This design was run with modified .lib files in place of the original ASAP7 PDK's. Gate delays, capacitances and power were changed (see the excerpt below), so these are not the results of the original ASAP7. The PDK's .lef, .gds and wire RC files are unchanged.

--- src/rtl/tt_suba_pkg.sv ---
// Shared constants and types for the tt_um_suba SPI-style loopback slave.
package tt_suba_pkg;

   localparam int unsigned FRAME_BITS = 8;
   localparam int unsigned CNT_W      = $clog2(FRAME_BITS);
   localparam logic [FRAME_BITS-1:0] RESET_BYTE = 8'h00;

   localparam int unsigned CS_IDX   = 0;
   localparam int unsigned MOSI_IDX = 1;
   localparam int unsigned BUSY_IDX = 1;
   localparam int unsigned DONE_IDX = 0;
   localparam int unsigned SCLK_IDX = 6;
   localparam int unsigned MISO_IDX = 7;

   typedef enum logic [1:0] {
      IDLE  = 2'd0,
      SHIFT = 2'd1,
      DONE  = 2'd2
   } state_e;

endpackage

--- src/rtl/suba_spi_core.sv ---
// Frame FSM, bit counter and rx/tx shift registers for the serial slave.
module suba_spi_core
   import tt_suba_pkg::*;
(
   input  logic                  clk,
   input  logic                  rst_n,
   input  logic                  i_cs,
   input  logic                  i_mosi,
   output logic                  o_miso,
   output logic                  o_sclk_c,
   output logic                  o_busy,
   output logic                  o_frame_done,
   output logic [FRAME_BITS-1:0] o_rx_last
);

   localparam logic [CNT_W-1:0] LAST_BIT = CNT_W'(FRAME_BITS - 1);

   state_e                r_state, w_state_nxt;
   logic [CNT_W-1:0]      r_bit_cnt, w_bit_cnt_nxt;
   logic [FRAME_BITS-1:0] r_rx_shift, w_rx_shift_nxt;
   logic [FRAME_BITS-1:0] r_tx_shift, w_tx_shift_nxt;
   logic [FRAME_BITS-1:0] r_rx_last, w_rx_last_nxt;
   logic                  r_frame_done, w_frame_done_nxt;
   logic                  r_miso, w_miso_nxt;
   logic                  r_busy, w_busy_nxt;
   logic [FRAME_BITS-1:0] w_rx_in;
   logic [FRAME_BITS-1:0] w_tx_out;

   assign w_rx_in  = {r_rx_shift[FRAME_BITS-2:0], i_mosi};
   assign w_tx_out = {r_tx_shift[FRAME_BITS-2:0], 1'b0};

   always_ff @(posedge clk or negedge rst_n) begin
      if (!rst_n) begin
         r_state      <= IDLE;
         r_bit_cnt    <= '0;
         r_rx_shift   <= '0;
         r_tx_shift   <= RESET_BYTE;
         r_rx_last    <= RESET_BYTE;
         r_frame_done <= 1'b0;
         r_miso       <= RESET_BYTE[FRAME_BITS-1];
         r_busy       <= 1'b0;
      end else begin
         r_state      <= w_state_nxt;
         r_bit_cnt    <= w_bit_cnt_nxt;
         r_rx_shift   <= w_rx_shift_nxt;
         r_tx_shift   <= w_tx_shift_nxt;
         r_rx_last    <= w_rx_last_nxt;
         r_frame_done <= w_frame_done_nxt;
         r_miso       <= w_miso_nxt;
         r_busy       <= w_busy_nxt;
      end
   end

   // cs high always wins, so a frame completing on the cs-rise edge is dropped
   always_comb begin
      w_state_nxt      = r_state;
      w_bit_cnt_nxt    = r_bit_cnt;
      w_rx_shift_nxt   = r_rx_shift;
      w_tx_shift_nxt   = r_tx_shift;
      w_rx_last_nxt    = r_rx_last;
      w_frame_done_nxt = 1'b0;
      if (i_cs) begin
         w_state_nxt    = IDLE;
         w_bit_cnt_nxt  = '0;
         w_tx_shift_nxt = r_rx_last;
      end else begin
         case (r_state)
            IDLE: begin
               w_rx_shift_nxt = w_rx_in;
               w_tx_shift_nxt = w_tx_out;
               w_bit_cnt_nxt  = CNT_W'(1);
               w_state_nxt    = SHIFT;
            end
            SHIFT: begin
               w_rx_shift_nxt = w_rx_in;
               w_tx_shift_nxt = w_tx_out;
               w_bit_cnt_nxt  = r_bit_cnt + CNT_W'(1);
               if (r_bit_cnt == LAST_BIT) begin
                  w_rx_last_nxt    = w_rx_in;
                  w_frame_done_nxt = 1'b1;
                  w_state_nxt      = DONE;
               end
            end
            DONE: begin
               w_state_nxt = DONE;
            end
            default: begin
               w_state_nxt = IDLE;
            end
         endcase
      end
      w_miso_nxt = (w_state_nxt != DONE) & w_tx_shift_nxt[FRAME_BITS-1];
      w_busy_nxt = (w_state_nxt == SHIFT);
   end

   assign o_sclk_c     = clk & ~i_cs & (r_state != DONE);
   assign o_miso       = r_miso;
   assign o_busy       = r_busy;
   assign o_frame_done = r_frame_done;
   assign o_rx_last    = r_rx_last;

endmodule

--- src/rtl/tt_um_suba.sv ---
// TinyTapeout wrapper: maps TT pins onto the SPI loopback core.
module tt_um_suba
   import tt_suba_pkg::*;
(
   input  logic [7:0] ui_in,
   output logic [7:0] uo_out,
   input  logic [7:0] uio_in,
   output logic [7:0] uio_out,
   output logic [7:0] uio_oe,
   input  logic       ena,
   input  logic       clk,
   input  logic       rst_n
);

   logic                  w_miso;
   logic                  w_sclk;
   logic                  w_busy;
   logic                  w_frame_done;
   logic [FRAME_BITS-1:0] w_rx_last;
   logic                  w_unused;

   suba_spi_core u_core (
      .clk          (clk),
      .rst_n        (rst_n),
      .i_cs         (ui_in[CS_IDX]),
      .i_mosi       (ui_in[MOSI_IDX]),
      .o_miso       (w_miso),
      .o_sclk_c     (w_sclk),
      .o_busy       (w_busy),
      .o_frame_done (w_frame_done),
      .o_rx_last    (w_rx_last)
   );

   always_comb begin
      uo_out           = '0;
      uo_out[MISO_IDX] = w_miso;
      uo_out[SCLK_IDX] = w_sclk;
      uo_out[BUSY_IDX] = w_busy;
      uo_out[DONE_IDX] = w_frame_done;
   end

   assign uio_out = w_rx_last;
   assign uio_oe  = 8'hFF;

   // board mirrors, enable and bidir inputs carry no function here
   assign w_unused = &{1'b0, ena, uio_in, ui_in[7:2]};

endmodule

--- config.mk ---
export PLATFORM = asap7
export DESIGN_NAME = tt_um_suba
export DESIGN_NICKNAME = d
export VERILOG_FILES = /design/src/rtl/tt_suba_pkg.sv /design/src/rtl/suba_spi_core.sv /design/src/rtl/tt_um_suba.sv
export SDC_FILE = /design/constraint.sdc
export NUM_CORES = 1
export LEC_CHECK = 0
export BUFFER_PORTS_ARGS = -buffer_cell BUFx3_ASAP7_75t_R
export CAP_MARGIN = 20
export CORE_AREA = 0.5 0.5 5.4 10.4
export CORNER = TC
export DETAILED_ROUTE_END_ITERATION = 8
export DIE_AREA = 0 0 5.9 10.9
export GPL_TIMING_DRIVEN = 0
export PLACE_DENSITY = 0.75
export SYNTH_ARGS = -nofsm -noshare
export SYNTH_HDL_FRONTEND = slang
export SYNTH_HIERARCHICAL = 1
export SYNTH_MINIMUM_KEEP_SIZE = 0
export SYNTH_SLANG_ARGS = --single-unit
export TC_NLDM_LIB_FILES = /design/modified/asap7sc7p5t_AO_RVT_TT_nldm_211120.lib /design/modified/asap7sc7p5t_INVBUF_RVT_TT_nldm_220122.lib /design/modified/asap7sc7p5t_OA_RVT_TT_nldm_211120.lib /design/modified/asap7sc7p5t_SIMPLE_RVT_TT_nldm_211120.lib /design/modified/asap7sc7p5t_SEQ_RVT_TT_nldm_220123.lib
--- constraint.sdc ---
# times in ps, capacitances in fF
create_clock -name clk -period 190 [get_ports clk]
set_input_delay 28.5 -clock clk [delete_from_list [all_inputs] [get_ports clk]]
set_output_delay 28.5 -clock clk [all_outputs]
set_load 3 [all_outputs]
--- asap7_excerpts/config.mk ---
# Some lines of asap7/config.mk
# The design's config.mk overrides what is set with ?=.
export DONT_USE_CELLS          = *x1p*_ASAP7* *xp*_ASAP7*
export DONT_USE_CELLS          += SDF* ICG*
export IO_PLACER_H             ?= M4
export IO_PLACER_V             ?= M5
export PLACE_DENSITY ?= 0.60
export MIN_ROUTING_LAYER       ?= M2
export MIN_CLK_ROUTING_LAYER   ?= M4
export MAX_ROUTING_LAYER       ?= M7
--- asap7_excerpts/tech.lef ---
# Some lines of asap7/lef/asap7_tech_1x_201209.lef
LAYER M2
  TYPE ROUTING ;
  DIRECTION HORIZONTAL ;
  WIDTH 0.018 ;
  PITCH 0.045 0.036 ;
END M2
LAYER M3
  TYPE ROUTING ;
  DIRECTION VERTICAL ;
  PITCH 0.036 ;
  WIDTH 0.018 ;
END M3
LAYER M4
  TYPE ROUTING ;
  DIRECTION HORIZONTAL ;
  PITCH 0.048 ;
  WIDTH 0.024 ;
END M4
LAYER M5
  TYPE ROUTING ;
  DIRECTION VERTICAL ;
  PITCH 0.048 ;
  WIDTH 0.024 ;
END M5
LAYER M6
  TYPE ROUTING ;
  DIRECTION HORIZONTAL ;
  PITCH 0.064 ;
  WIDTH 0.032 ;
END M6
LAYER M7
  TYPE ROUTING ;
  DIRECTION VERTICAL ;
  PITCH 0.064 ;
  WIDTH 0.032 ;
  TYPE ROUTING ;
  DIRECTION VERTICAL ;
END M7
# Some lines of asap7/lef/asap7sc7p5t_28_R_1x_220121a.lef
SITE asap7sc7p5t
  CLASS CORE ;
  SIZE 0.054 BY 0.270 ;
END asap7sc7p5t
--- asap7_excerpts/setRC.tcl ---
# Some lines of asap7/setRC.tcl
# Resistance in kohm and capacitance in fF, per um of wire. Final timing uses extracted values instead.
set_layer_rc -layer M2 -resistance 4.62311E-02 -capacitance 1.84542E-01
set_layer_rc -layer M3 -resistance 3.63251E-02 -capacitance 1.53955E-01
set_layer_rc -layer M4 -resistance 2.03083E-02 -capacitance 1.89434E-01
set_layer_rc -layer M5 -resistance 1.93005E-02 -capacitance 1.71593E-01
set_layer_rc -layer M6 -resistance 1.18619E-02 -capacitance 1.76146E-01
set_layer_rc -layer M7 -resistance 1.25311E-02 -capacitance 1.47030E-01
set_wire_rc -signal -resistance 3.23151E-02 -capacitance 1.73323E-01
set_wire_rc -clock -resistance 5.13971E-02 -capacitance 1.44549E-01
--- asap7_excerpts/modified/cells.lib ---
/* modified .lib: these are not the original PDK's values */
/* Excerpt of the modified library that the flow read. Cells: for some kinds of gate, the type with
   the most instances after synthesis of run 1. The tables are samples, cut to their first index
   points. All files have the units and conditions of the first. Everything else is left out. */
/* /design/modified/asap7sc7p5t_AO_RVT_TT_nldm_211120.lib (modified) */
library (asap7sc7p5t_AO_RVT_TT_nldm_211120) {
  delay_model : table_lookup;
  capacitive_load_unit (1,ff);
  leakage_power_unit : "1pW";
  time_unit : "1ps";
  voltage_unit : "1V";
  nom_voltage : 0.7;
  lu_table_template (delay_template_7x7_x1) {
    variable_1 : input_net_transition;
    variable_2 : total_output_net_capacitance;
  }
  power_lut_template (power_template_7x7_x1) {
    variable_1 : input_transition_time;
    variable_2 : total_output_net_capacitance;
  }
  cell (AOI21x1_ASAP7_75t_R) {
    area : 0.11664;
    leakage_power () {
      value : 124.42;
    }
    pin (Y) {
      direction : output;
      function : "(!A1 * !B) + (!A2 * !B)";
      timing () {
        related_pin : "A1";
        timing_sense : negative_unate;
        timing_type : combinational;
        cell_rise (delay_template_7x7_x1) {
          index_1 ("5, 10, 20");
          index_2 ("0.36, 0.72, 1.44");
          values ( \
            "6.16799, 7.32148, 9.5379", \
            "7.10947, 8.25202, 10.4817", \
            "8.51422, 9.88965, 12.3674" \
          );
        }
      }
      internal_power () {
        related_pin : "B";
        when : "(!A1 * !A2)";
        rise_power (power_template_7x7_x1) {
          index_1 ("5, 10, 20");
          index_2 ("0.36, 0.72");
          values ( \
            "0.195316, 0.198355", \
            "0.190892, 0.194672", \
            "0.190691, 0.190644" \
          );
        }
      }
    }
    pin (A1) {
      direction : input;
      capacitance : 1.35727;
    }
    pin (A2) {
      direction : input;
      capacitance : 1.17521;
    }
    pin (B) {
      direction : input;
      capacitance : 1.38393;
    }
  }
}
/* /design/modified/asap7sc7p5t_INVBUF_RVT_TT_nldm_220122.lib (modified) */
library (asap7sc7p5t_INVBUF_RVT_TT_nldm_211120) {
  lu_table_template (delay_template_7x7_x1) {
    variable_1 : input_net_transition;
    variable_2 : total_output_net_capacitance;
  }
  power_lut_template (power_template_7x7_x1) {
    variable_1 : input_transition_time;
    variable_2 : total_output_net_capacitance;
  }
  cell (BUFx2_ASAP7_75t_R) {
    area : 0.0729;
    leakage_power () {
      value : 141.883;
    }
    pin (Y) {
      direction : output;
      function : "A";
      timing () {
        related_pin : "A";
        timing_sense : positive_unate;
        timing_type : combinational;
        cell_rise (delay_template_7x7_x1) {
          index_1 ("5, 10");
          index_2 ("1.44, 2.88, 5.76");
          values ( \
            "13.7113, 16.3958, 21.2332", \
            "15.1506, 17.7786, 22.7047" \
          );
        }
      }
      internal_power () {
        related_pin : "A";
        rise_power (power_template_7x7_x1) {
          index_1 ("5, 10");
          index_2 ("1.44, 2.88");
          values ( \
            "0.156414, 0.163894", \
            "0.153133, 0.159992" \
          );
        }
      }
    }
    pin (A) {
      direction : input;
      capacitance : 0.475508;
    }
  }
  cell (INVx1_ASAP7_75t_R) {
    area : 0.04374;
    leakage_power () {
      value : 96.6901;
    }
    pin (Y) {
      direction : output;
      function : "!A";
      timing () {
        related_pin : "A";
        timing_sense : negative_unate;
        timing_type : combinational;
        cell_rise (delay_template_7x7_x1) {
          index_1 ("5, 10, 20");
          index_2 ("0.72, 1.44, 2.88");
          values ( \
            "6.49272, 9.25077, 14.641", \
            "8.1774, 10.9189, 16.2741", \
            "10.8976, 14.3525, 19.8947" \
          );
        }
      }
    }
    pin (A) {
      direction : input;
      capacitance : 0.700519;
    }
  }
}
/* /design/modified/asap7sc7p5t_OA_RVT_TT_nldm_211120.lib (modified) */
library (asap7sc7p5t_OA_RVT_TT_nldm_211120) {
  lu_table_template (delay_template_7x7_x1) {
    variable_1 : input_net_transition;
    variable_2 : total_output_net_capacitance;
  }
  cell (OA211x2_ASAP7_75t_R) {
    area : 0.11664;
    leakage_power () {
      value : 172.706;
    }
    pin (Y) {
      direction : output;
      function : "(A1 * B * C) + (A2 * B * C)";
      timing () {
        related_pin : "A1";
        timing_sense : positive_unate;
        timing_type : combinational;
        cell_rise (delay_template_7x7_x1) {
          index_1 ("5, 10, 20");
          index_2 ("1.44, 2.88, 5.76");
          values ( \
            "19.0159, 22.0422, 27.0949", \
            "20.0344, 23.0645, 28.1112", \
            "22.2716, 25.2908, 30.3226" \
          );
        }
      }
    }
    pin (A1) {
      direction : input;
      capacitance : 0.536901;
    }
    pin (A2) {
      direction : input;
      capacitance : 0.568599;
    }
    pin (B) {
      direction : input;
      capacitance : 0.433193;
    }
    pin (C) {
      direction : input;
      capacitance : 0.444899;
    }
  }
}
/* /design/modified/asap7sc7p5t_SIMPLE_RVT_TT_nldm_211120.lib (modified) */
library (asap7sc7p5t_SIMPLE_RVT_TT_nldm_211120) {
  lu_table_template (delay_template_7x7_x1) {
    variable_1 : input_net_transition;
    variable_2 : total_output_net_capacitance;
  }
  cell (AND2x4_ASAP7_75t_R) {
    area : 0.1458;
    leakage_power () {
      value : 566.193;
    }
    pin (Y) {
      direction : output;
      function : "(A * B)";
      timing () {
        related_pin : "A";
        timing_sense : positive_unate;
        timing_type : combinational;
        cell_rise (delay_template_7x7_x1) {
          index_1 ("5, 10, 20");
          index_2 ("2.88, 5.76, 11.52");
          values ( \
            "20.3955, 24.24, 30.9555", \
            "21.6915, 25.5437, 32.2591", \
            "24.1174, 27.9544, 34.6784" \
          );
        }
      }
    }
    pin (A) {
      direction : input;
      capacitance : 1.29898;
    }
    pin (B) {
      direction : input;
      capacitance : 1.25275;
    }
  }
  cell (NAND2x1_ASAP7_75t_R) {
    area : 0.08748;
    leakage_power () {
      value : 143.24;
    }
    pin (Y) {
      direction : output;
      function : "(!A) + (!B)";
      timing () {
        related_pin : "A";
        timing_sense : negative_unate;
        timing_type : combinational;
        cell_rise (delay_template_7x7_x1) {
          index_1 ("5, 10");
          index_2 ("0.72, 1.44");
          values ( \
            "10.5846, 13.6081", \
            "12.3343, 15.4571" \
          );
        }
      }
    }
    pin (A) {
      direction : input;
      capacitance : 0.980281;
    }
    pin (B) {
      direction : input;
      capacitance : 0.980428;
    }
  }
  cell (NOR2x1_ASAP7_75t_R) {
    area : 0.08748;
    leakage_power () {
      value : 106.682;
    }
    pin (Y) {
      direction : output;
      function : "(!A * !B)";
      timing () {
        related_pin : "A";
        timing_sense : negative_unate;
        timing_type : combinational;
        cell_rise (delay_template_7x7_x1) {
          index_1 ("5, 10");
          index_2 ("0.72, 1.44, 2.88");
          values ( \
            "5.60268, 7.29635, 10.6329", \
            "6.51035, 8.2174, 11.5713" \
          );
        }
      }
    }
    pin (A) {
      direction : input;
      capacitance : 1.00136;
    }
    pin (B) {
      direction : input;
      capacitance : 1.01718;
    }
  }
  cell (OR3x1_ASAP7_75t_R) {
    area : 0.08748;
    leakage_power () {
      value : 170.901;
    }
    pin (Y) {
      direction : output;
      function : "(A) + (B) + (C)";
      timing () {
        related_pin : "A";
        timing_sense : positive_unate;
        timing_type : combinational;
        cell_rise (delay_template_7x7_x1) {
          index_1 ("5, 10");
          index_2 ("0.72, 1.44, 2.88");
          values ( \
            "7.98282, 9.819, 13.3084", \
            "8.98824, 10.8209, 14.3159" \
          );
        }
      }
    }
    pin (A) {
      direction : input;
      capacitance : 0.550103;
    }
    pin (B) {
      direction : input;
      capacitance : 0.514348;
    }
    pin (C) {
      direction : input;
      capacitance : 0.514614;
    }
  }
  cell (TIEHIx1_ASAP7_75t_R) {
    area : 0.04374;
    leakage_power () {
      value : 1.15742;
    }
    pin (H) {
      direction : output;
      function : "1";
    }
  }
}
/* /design/modified/asap7sc7p5t_SEQ_RVT_TT_nldm_220123.lib (modified) */
library (asap7sc7p5t_SEQ_RVT_TT_nldm_220123) {
  lu_table_template (delay_template_7x7) {
    variable_1 : input_net_transition;
    variable_2 : total_output_net_capacitance;
  }
  power_lut_template (passive_power_template_7x1) {
    variable_1 : input_transition_time;
  }
  cell (DFFASRHQNx1_ASAP7_75t_R) {
    area : 0.37908;
    leakage_power () {
      value : 317.411;
    }
    pin (QN) {
      direction : output;
      function : "IQN";
      timing () {
        related_pin : "CLK";
        timing_sense : non_unate;
        timing_type : rising_edge;
        cell_rise (delay_template_7x7) {
          index_1 ("5, 10");
          index_2 ("0.72, 1.44, 2.88");
          values ( \
            "54.876, 60.4257, 69.5517", \
            "56.7214, 62.2693, 71.4015" \
          );
        }
      }
    }
    pin (CLK) {
      direction : input;
      capacitance : 0.425867;
      internal_power () {
        when : "(!D * !RESETN * !SETN * !QN)";
        rise_power (passive_power_template_7x1) {
          index_1 ("5, 10, 20");
          values ( \
            "0.176229, 0.174311, 0.17109" \
          );
        }
      }
    }
    pin (D) {
      direction : input;
      capacitance : 0.516745;
    }
    pin (RESETN) {
      direction : input;
      capacitance : 0.680607;
    }
    pin (SETN) {
      direction : input;
      capacitance : 0.993094;
    }
    ff (IQN,IQNN) {
      clear : "!SETN";
      clocked_on : "CLK";
      next_state : "!D";
      preset : "!RESETN";
    }
  }
}
(results with the modified .lib)
Word-level counts from Yosys, hierarchy flattened. Cells that the tools add are included.

Reductions and logical operators: 6. Muxes and demuxes: 10. Equality and inequality tests: 6. Bitwise gates (word level): 4. $add $sub $neg: 1.

Operators with widths (number): $mux 8 (2); $pmux 2 s3 (1); $pmux 3 s2 (1); $eq 2x1->1 const B (2); $mux 2 (2); $ne 2x2->1 const B (2); $add 3x1->3 const B (1); $and 1x1->1 (3); $eq 3x3->1 const B (1); $mux 1 (3); $mux 3 (1); $reduce_and 3->1 (1); $reduce_bool 3->1 (1); $eq 2x2->1 const B (1); $logic_not 2->1 (1); $reduce_and 2->1 (1); $reduce_bool 2->1 (1); $reduce_or 2->1 (1); $not 1->1 (1).

Register bits after elaboration: 31. Logic and storage cells: 36.

Depth between registers and ports, before layout. Gate-level depths: netlist of run 1.

Depth after elaboration: 6. Gate-level depth with buffers: 6. Depth with buffers taken out: 4.

Cells and area by module. Netlist of run 1, hierarchy kept.

By module, submodules not included: suba_spi_core (area an instance 20.718 µm², cells each 129, times used 1); tt_um_suba (area an instance 1.254 µm², cells each 18, times used 1).

The excerpt's cells in the synthesized netlist of run 1.
Cells by type: DFFASRHQNx1 (number 30, area 11.372 µm²); BUFx2 (number 20, area 1.458 µm²); INVx1 (number 17, area 0.744 µm²); AOI21x1 (number 13, area 1.516 µm²); OA211x2 (number 9, area 1.050 µm²); NAND2x1 (number 9, area 0.787 µm²); AND2x4 (number 7, area 1.021 µm²); OR3x1 (number 4, area 0.350 µm²); NOR2x1 (number 2, area 0.175 µm²); TIEHIx1 (number 2, area 0.087 µm²); other types (16) (number 34, area 3.412 µm²); total (number 147, area 21.972 µm²).

(results with the modified .lib)
==> metrics.md, run 1 <==
| Metric | Value |
|---|---|
| Number of I/O pins | 43 |
| Number of global-route vias before repair | 1,389 |
| Area of the die | around 64 um^2 |
| Fin Hold WS | 6.49 ps |
| Unrepaired setup endpoints after global routing | yes |
| Area added between synthesis and finish | 41.9% |
| Average via count per standard cell | around 5 |
| Fin util | about two thirds |
| Worst slack at placement | -7.69 ps |
| Synthesized netlist cell count | ~150 |
| Maximum number of pins on one net before global-route repair | 31 |
| Number of placement rows | 36 |
| Total negative slack | -215 ps |
| Total length of routed wires | around 420 um |
| Minimum period implied by the final worst setup slack | between 200 and 250 ps |
| Mean area per synthesized cell | approximately 0.15 um^2 |
| Failing checks | negative setup slack |
| Number of DRC markers in iteration 0 | 30 |
| Die boundary width | a little under 6 um |
| RePlAce Congestion | slightly below 0.5 |
| CP Data Required Time | between 150 and 200 ps |
| Wire per inst | ~1.4 um |
| Wire length of the first global-routing pass | approximately 630 um |
| Data arrival time of the critical path | 184 ps |
| Power Dens Cells | about 9600 mW/mm^2 |
| Cell repeated most along the worst path | BUFx6f |
| Synthesized flop and latch total | 30 |
| Fraction of layout cells with a size suffix above 1 | between 40 and 50% |
| Share of the yosys chip area belonging to registers | between 50% and 60% |
| Via count | roughly 1,600 |
| Antenna Nets Post-Route | 0 |
| MaxCap Viol Count | 0 |
| Outcome | finished with violations |
| Number of fill cells in the layout | between 200 and 300 |
| Pleak | around 35 nW |
| Worst stage delay on the critical path | between 60 and 70 ps |
| Net total in the final layout | about 260 |
| Total grt overflow | 0 |
| Clock transition at the register clock pins on the worst setup and hold paths after CTS | roughly 20 ps |
| Max-slew violation total from the final report | 0 |
| Crit start category | flop |
| Setup Viol. Count Final | 18 |
| Highest achievable clock rate | ~4.7 GHz |
| Total placed instance area | roughly 27 um^2 |
| Number of hold violations in the final report | 0 |
| Slowest library cell on the worst path | DFFASRHQNx1 |
| Total global-route track usage | 8.11% |
| Final std cell area, no fill | approximately 31 um^2 |
| Core Box Area | between 40 and 50 um^2 |
| Slew @ Worst Pin | a little over 100 ps |
| Post-route DRC | 0 |
| Period Utilization, post-route | 112% |
| Relative slew margins | about two thirds |
| Clock insertion delay at the later pin of the skew report | just under 50 ps |
| Maximum fanout encountered on the critical timing path | 2 |
| Sequence of cells on the critical path | BUFx6f, BUFx12f, OA211x2, BUFx6f |
| Die Height | between 10 and 15 um |
| Total of buffers placed on input and output ports | 15 |
| Initial core utilization | a little under half |
| Half-perimeter wire length after detailed placement | roughly 260 um |
| Post-route clock skew | around 2.9 ps |
| Maximum ir drop on the vdd rail | 3.08 mV |
| Count of unique library cells instantiated by Yosys | 26 |
| Minimum setup slack in the final design | -22.4 ps |
| Warnings from Yosys | 33 |
| Type of the most critical hold path | in -> async |
| Kind of end point of the critical path | primary output |
| TritonRoute pass-1 iters | 2 |
| CTS tree | done |
| Cell area after synthesis | roughly 22 um^2 |
| CP Class | reg -> out |
| Final antenna diode count | 0 |
| Reg2Reg Depth | 8 |
## routing by layer
layer  GRT usage (%)  wire length [um]  vias to the layer above
M1                 -                 -                      597
M2              15.6               131                      878
M3              16.5               241                       90
M4              2.87                32                       23
M5              4.92                18                        0
M6                 0                 0                        0
M7                 0                 0                        -
## final timing paths
check	start	end	slack (ps)
setup / recovery	u_core/r_state[1]	uo_out[6]	-22
min in group clk	ui_in[0]	u_core/r_tx_shift[6]	13
hold / removal	rst_n	u_core/r_bit_cnt[1]	6
max in group asynchronous	rst_n	u_core/r_rx_shift[2]	154
setup reg to reg	u_core/r_state[1]	u_core/o_rx_last[6]	-21
hold reg to reg	u_core/r_rx_shift[6]	u_core/o_rx_last[7]	62
## synth_stat cells
library cell / number / area, um^2
DFFASRHQNx1: 30 / 11.4
BUFx2: 20 / 1.46
INVx1: 17 / 0.744
AOI21x1: 13 / 1.52
NAND2x1: 9 / 0.787
OA211x2: 9 / 1.05
AND2x4: 7 / 1.02
AND3x1: 7 / 0.612
AO21x1: 6 / 0.525
OA21x2: 5 / 0.510
OR3x1: 4 / 0.350
AND4x1: 2 / 0.204
INVx3: 2 / 0.146
NOR2x1: 2 / 0.175
OAI21x1: 2 / 0.233
TIEHIx1: 2 / 0.0875
AND3x2: 1 / 0.102
AO21x2: 1 / 0.102
BUFx12f: 1 / 0.262
BUFx3: 1 / 0.0875
BUFx6f: 1 / 0.146
NAND2x2: 1 / 0.146
OR2x2: 1 / 0.0875
OR3x2: 1 / 0.102
OR4x1: 1 / 0.102
TIELOx1: 1 / 0.0437
## report_power, final
| part | leakage [nW] | switching (mW) | internal (mW) |
|---|---|---|---|
| logic | 27.8 | 0.0313 | 0.0241 |
| clock network | 1.08 | 0.0639 | 0.0573 |
| registers | 6.15 | 0.0130 | 0.108 |
| total | 35.0 | 0.108 | 0.190 |
## logic make-up (layout without fill, tap and decap cells)
kind of cell           after synthesis  in the layout  share of synthesized area (%)
buffers and inverters               42             93                           12.9
AOI/OAI and AO/OA                   36             36                           17.9
DFF                                 30             30                           51.8
and+or+nand+nor                     36             36                           16.8
other                                3             42                          0.597
## timing repair
item / in CTS / in global routing
setup endpoints to repair: 12 / 26
pin swaps: 1 / 4
gates resized for setup: 13 / 13
setup buffers: 8 / 14
cloned: 0 / 2
hold buffers: 3 / 1
hold endpoints to repair: 32 / 1
## cells in the final DEF, fill, tap and decap left out, types with 5 or more instances in the layout
cell	n
INVx1	16
OA21x2	5
TIEHIx1	38
AOI21x1	13
DFFASRHQNx1	30
NAND2x1	6
AO21x1	6
AND3x1	7
BUFx3	35
OA211x2	9
BUFx6f	5
BUFx2	28
AND2x4	7
## state kept, by name, indices dropped and copies added (netlist names)
register,flops
u_core/o_frame_done,1
u_core/r_state,1
u_core/o_rx_last,8
u_core/o_busy,1
u_core/r_tx_shift,8
u_core/r_rx_shift,7
u_core/o_miso,1
u_core/r_bit_cnt,3
## critical path, delay by kind of cell, from the launching register on
kind / cells / cell delay [ps]
buffers and inverters: 3 / 46
AO/OA/AOI/OAI: 1 / 23
flip-flops: 1 / 65
## stage by stage
stage | power, mW | cells
floorplan | 0.172 | 186
global placement | 0.186 | 273
detailed placement | 0.187 | 273
CTS | 0.295 | 292
global route | 0.309 | 309
finish | 0.298 | 309
## final cells by class
type / count / area [um^2] / share of cell area (%)
sequential: 30 / 11.4 / 36.5
multi-input combinational: 72 / 7.80 / 25.0
timing repair buffer: 42 / 3.99 / 12.8
buffer: 22 / 2.27 / 7.30
tap: 72 / 2.10 / 6.74
tie: 42 / 1.84 / 5.89
inverter: 19 / 0.948 / 3.04
clock buffer: 10 / 0.846 / 2.71
Power figures use the tool's default switching activity.
==> run 2, diff against run 1 <==
--- a/config.mk
+++ b/config.mk
@@ -13,9 +13,8 @@
 export DIE_AREA = 0 0 5.9 10.9
 export GPL_TIMING_DRIVEN = 0
 export PLACE_DENSITY = 0.75
+export SKIP_CTS_REPAIR_TIMING = 1
 export SYNTH_ARGS = -nofsm -noshare
 export SYNTH_HDL_FRONTEND = slang
-export SYNTH_HIERARCHICAL = 1
-export SYNTH_MINIMUM_KEEP_SIZE = 0
 export SYNTH_SLANG_ARGS = --single-unit
 export TC_NLDM_LIB_FILES = /design/modified/asap7sc7p5t_AO_RVT_TT_nldm_211120.lib /design/modified/asap7sc7p5t_INVBUF_RVT_TT_nldm_220122.lib /design/modified/asap7sc7p5t_OA_RVT_TT_nldm_211120.lib /design/modified/asap7sc7p5t_SIMPLE_RVT_TT_nldm_211120.lib /design/modified/asap7sc7p5t_SEQ_RVT_TT_nldm_220123.lib
(results with the modified .lib)
==> run 2 against run 1 <==
  * The run still ends with negative setup slack unresolved
  * Area after synthesis decreased by 0.26%
  * Cell area increased by 0.80%
  * Sequential power barely moved
  * Die area unchanged
  * Synthesized cell count fell by 0.68%
  * Maximum frequency down 0.31%
  * Worst setup slack worse by 0.65 ps
  * Power increased by 2.5%
  * Final cell count increased by 1.9%
  * Flip-flop and latch count unchanged
  * Global-route usage fell by 0.65 points
  * Worst hold slack got worse by 0.57 ps
==> metrics.md, run 2 <==
| Metric | Value |
|---|---|
| Clock insertion delay at the later pin of the skew report | ~50 ps |
| Most frequent cells in the layout | 38 x BUFx3, 38 x TIEHIx1, 30 x DFFASRHQNx1, 29 x BUFx2, 16 x INVx1 |
| Outcome | finished with violations |
| Cell area after synthesis | roughly 22 um^2 |
| Fraction of layout cells with a size suffix above 1 | about 46% |
| Pleak | 35.8 nW |
| Minimum setup slack in the final design | -23.1 ps |
| Power Dens Cells | a little under 10,000 mW/mm^2 |
| Most common library cells after synthesis | 30 x DFFASRHQNx1, 20 x BUFx2, 17 x INVx1, 13 x AOI21x1 |
| Area added between synthesis and finish | 43.4% |
| CTS tree | done |
| Biggest area contributors in the synthesized netlist | DFFASRHQNx1 52%, AOI21x1 6.9%, BUFx2 6.7%, OA211x2 4.8%, AND2x4 4.7% |
| Via count | between 1,500 and 2,000 |
| Setup Viol. Count Final | 12 |
| Maximum ir drop on the vdd rail | 4.79 mV |
| Failing checks | negative setup slack |
| RePlAce Congestion | 0.512 |
| Clock transition at the register clock pins on the worst setup and hold paths after CTS | 21 ps |
| Post-route DRC | 0 |
| Leading register cell type out of synthesis | DFFASRHQNx1 |
| Number of fill cells in the layout | ~250 |
| Number of I/O pins | between 40 and 50 |
| Highest achievable clock rate | around 4.7 GHz |
| Crit start category | flop |
| Die boundary width | between 5 and 6 um |
| Wire per inst | roughly 1.2 um |
| Number of DRC markers in iteration 0 | 22 |
| Period Utilization, post-route | 112% |
| Leading cell type by number of instances after synthesis | DFFASRHQNx1 |
| Type of the most critical hold path | in -> async |
| Share of the yosys chip area belonging to registers | between 50% and 60% |
| Length of routed M3 wiring | ~210 um |
| Relative slew margins | between 70 and 80% |
| Unrepaired setup endpoints after global routing | yes |
| Count of unique library cells instantiated by Yosys | 26 |
| Total length of routed wires | between 300 and 400 um |
| Slew @ Worst Pin | about 94 ps |
| Maximum number of pins on one net before global-route repair | 31 |
| Core Box Area | about 47 um^2 |
| M4 routed WL | around 30 um |
| CP Class | reg -> out |
| Total grt overflow | 0 |
| Die Height | between 10 and 15 um |
| Warnings from Yosys | 1 |
| Total of buffers placed on input and output ports | 15 |
| Wire length of the first global-routing pass | 594 um |
| TritonRoute pass-1 iters | 3 |
| Area of the die | around 64 um^2 |
| Synthesized netlist cell count | between 100 and 150 |
| Kind of end point of the critical path | primary output |
| Post-route clock skew | between 2 and 3 ps |
| Ys async rst share | 100% |
| Data arrival time of the critical path | 185 ps |
| Number of global-route vias before repair | between 1,000 and 1,500 |
| Initial core utilization | around 46% |
| Number of hold violations in the final report | 0 |
| Minimum period implied by the final worst setup slack | about 210 ps |
| Total global-route track usage | ~7.5% |
| Average via count per standard cell | 4.81 |
| Maximum fanout encountered on the critical timing path | 4 |
| MaxCap Viol Count | 0 |
| Number of placement rows | 36 |
| Routed length on M2 | about 120 um |
| Half-perimeter wire length after detailed placement | 255 um |
| Cell type with the largest total area after synthesis | DFFASRHQNx1 |
| Antenna Nets Post-Route | 0 |
| Overall power consumption | 0.305 mW |
| Fin util | between 60% and 70% |
| Final antenna diode count | 0 |
| Net total in the final layout | 261 |
| Max-slew violation total from the final report | 0 |
| CP Data Required Time | between 150 and 200 ps |
| Mean area per synthesized cell | 0.150 um^2 |
| Share of the synthesized area in the top cell type | a little over 50% |
| Synthesized flop and latch total | 30 |
## run 2: metrics by stage
step	setup slack, ps	cell area (um^2)	setup TNS, ps	hold slack (ps)	instances
after floorplan	-0.736	23.7	-4.31	5.86	186
after global placement	-7.95	27.1	-52.7	32.5	273
after detailed placement	-10.0	27.1	-67.1	32.8	273
after CTS	-60.7	27.9	-177	-26.2	284
after global routing	-29.9	31.4	-243	5.13	315
final	-23.1	31.4	-195	5.92	315
## run 2: worst paths after layout
path	startpoint	endpoint	slack, ps	cells after the start
min	rst_n	u_core.r_tx_shift[6]	6	3
max reg2reg	u_core.o_busy	u_core.o_rx_last[7]	-19	6
max	u_core.r_state[1]	uo_out[6]	-23	4
min reg2reg	u_core.r_rx_shift[6]	u_core.o_rx_last[7]	63	1
max in group asynchronous	rst_n	u_core.r_tx_shift[0]	158	3
min in group clk	ui_in[1]	u_core.o_rx_last[0]	9	4
## run 2: kinds of logic after synthesis
kind of cell,after synthesis,synth area share (%)
other,2,0.399
and+or+nand+nor,36,16.8
AOI/OAI and AO/OA,36,17.9
buffers and inverters,42,13.0
DFF,30,51.9
## run 2: metal layers
| layer | part of all wire (%) | track usage, % |
|---|---|---|
| M7 | 0 | 0 |
| M4 | 7.9 | 3.67 |
| M2 | 32 | 15.2 |
| M5 | 4.2 | 4.23 |
| M6 | 0 | 0 |
| M3 | 55 | 14.0 |
## run 2: cell type report
type	count	area (um^2)	share of cell area, %
buffer	22	2.16	6.87
clock buffer	11	0.919	2.92
clock inverter	1	0.0583	0.186
inverter	19	0.991	3.16
multi-input combinational	72	7.67	24.4
sequential	30	11.4	36.2
tap	72	2.10	6.68
tie	42	1.84	5.85
timing repair buffer	46	4.32	13.7
## run 2: worst max-delay path, cell delays in order, from the launching register on
cell and delay (ps):
DFFASRHQNx1 65, BUFx6f 19, BUFx12f 13, OA211x2 23, BUFx6f 14
## run 2: power breakdown
group | internal (mW) | switching [mW]
clock | 0.0627 | 0.0689
sequential | 0.108 | 0.0122
combinational | 0.0230 | 0.0303
total | 0.194 | 0.111
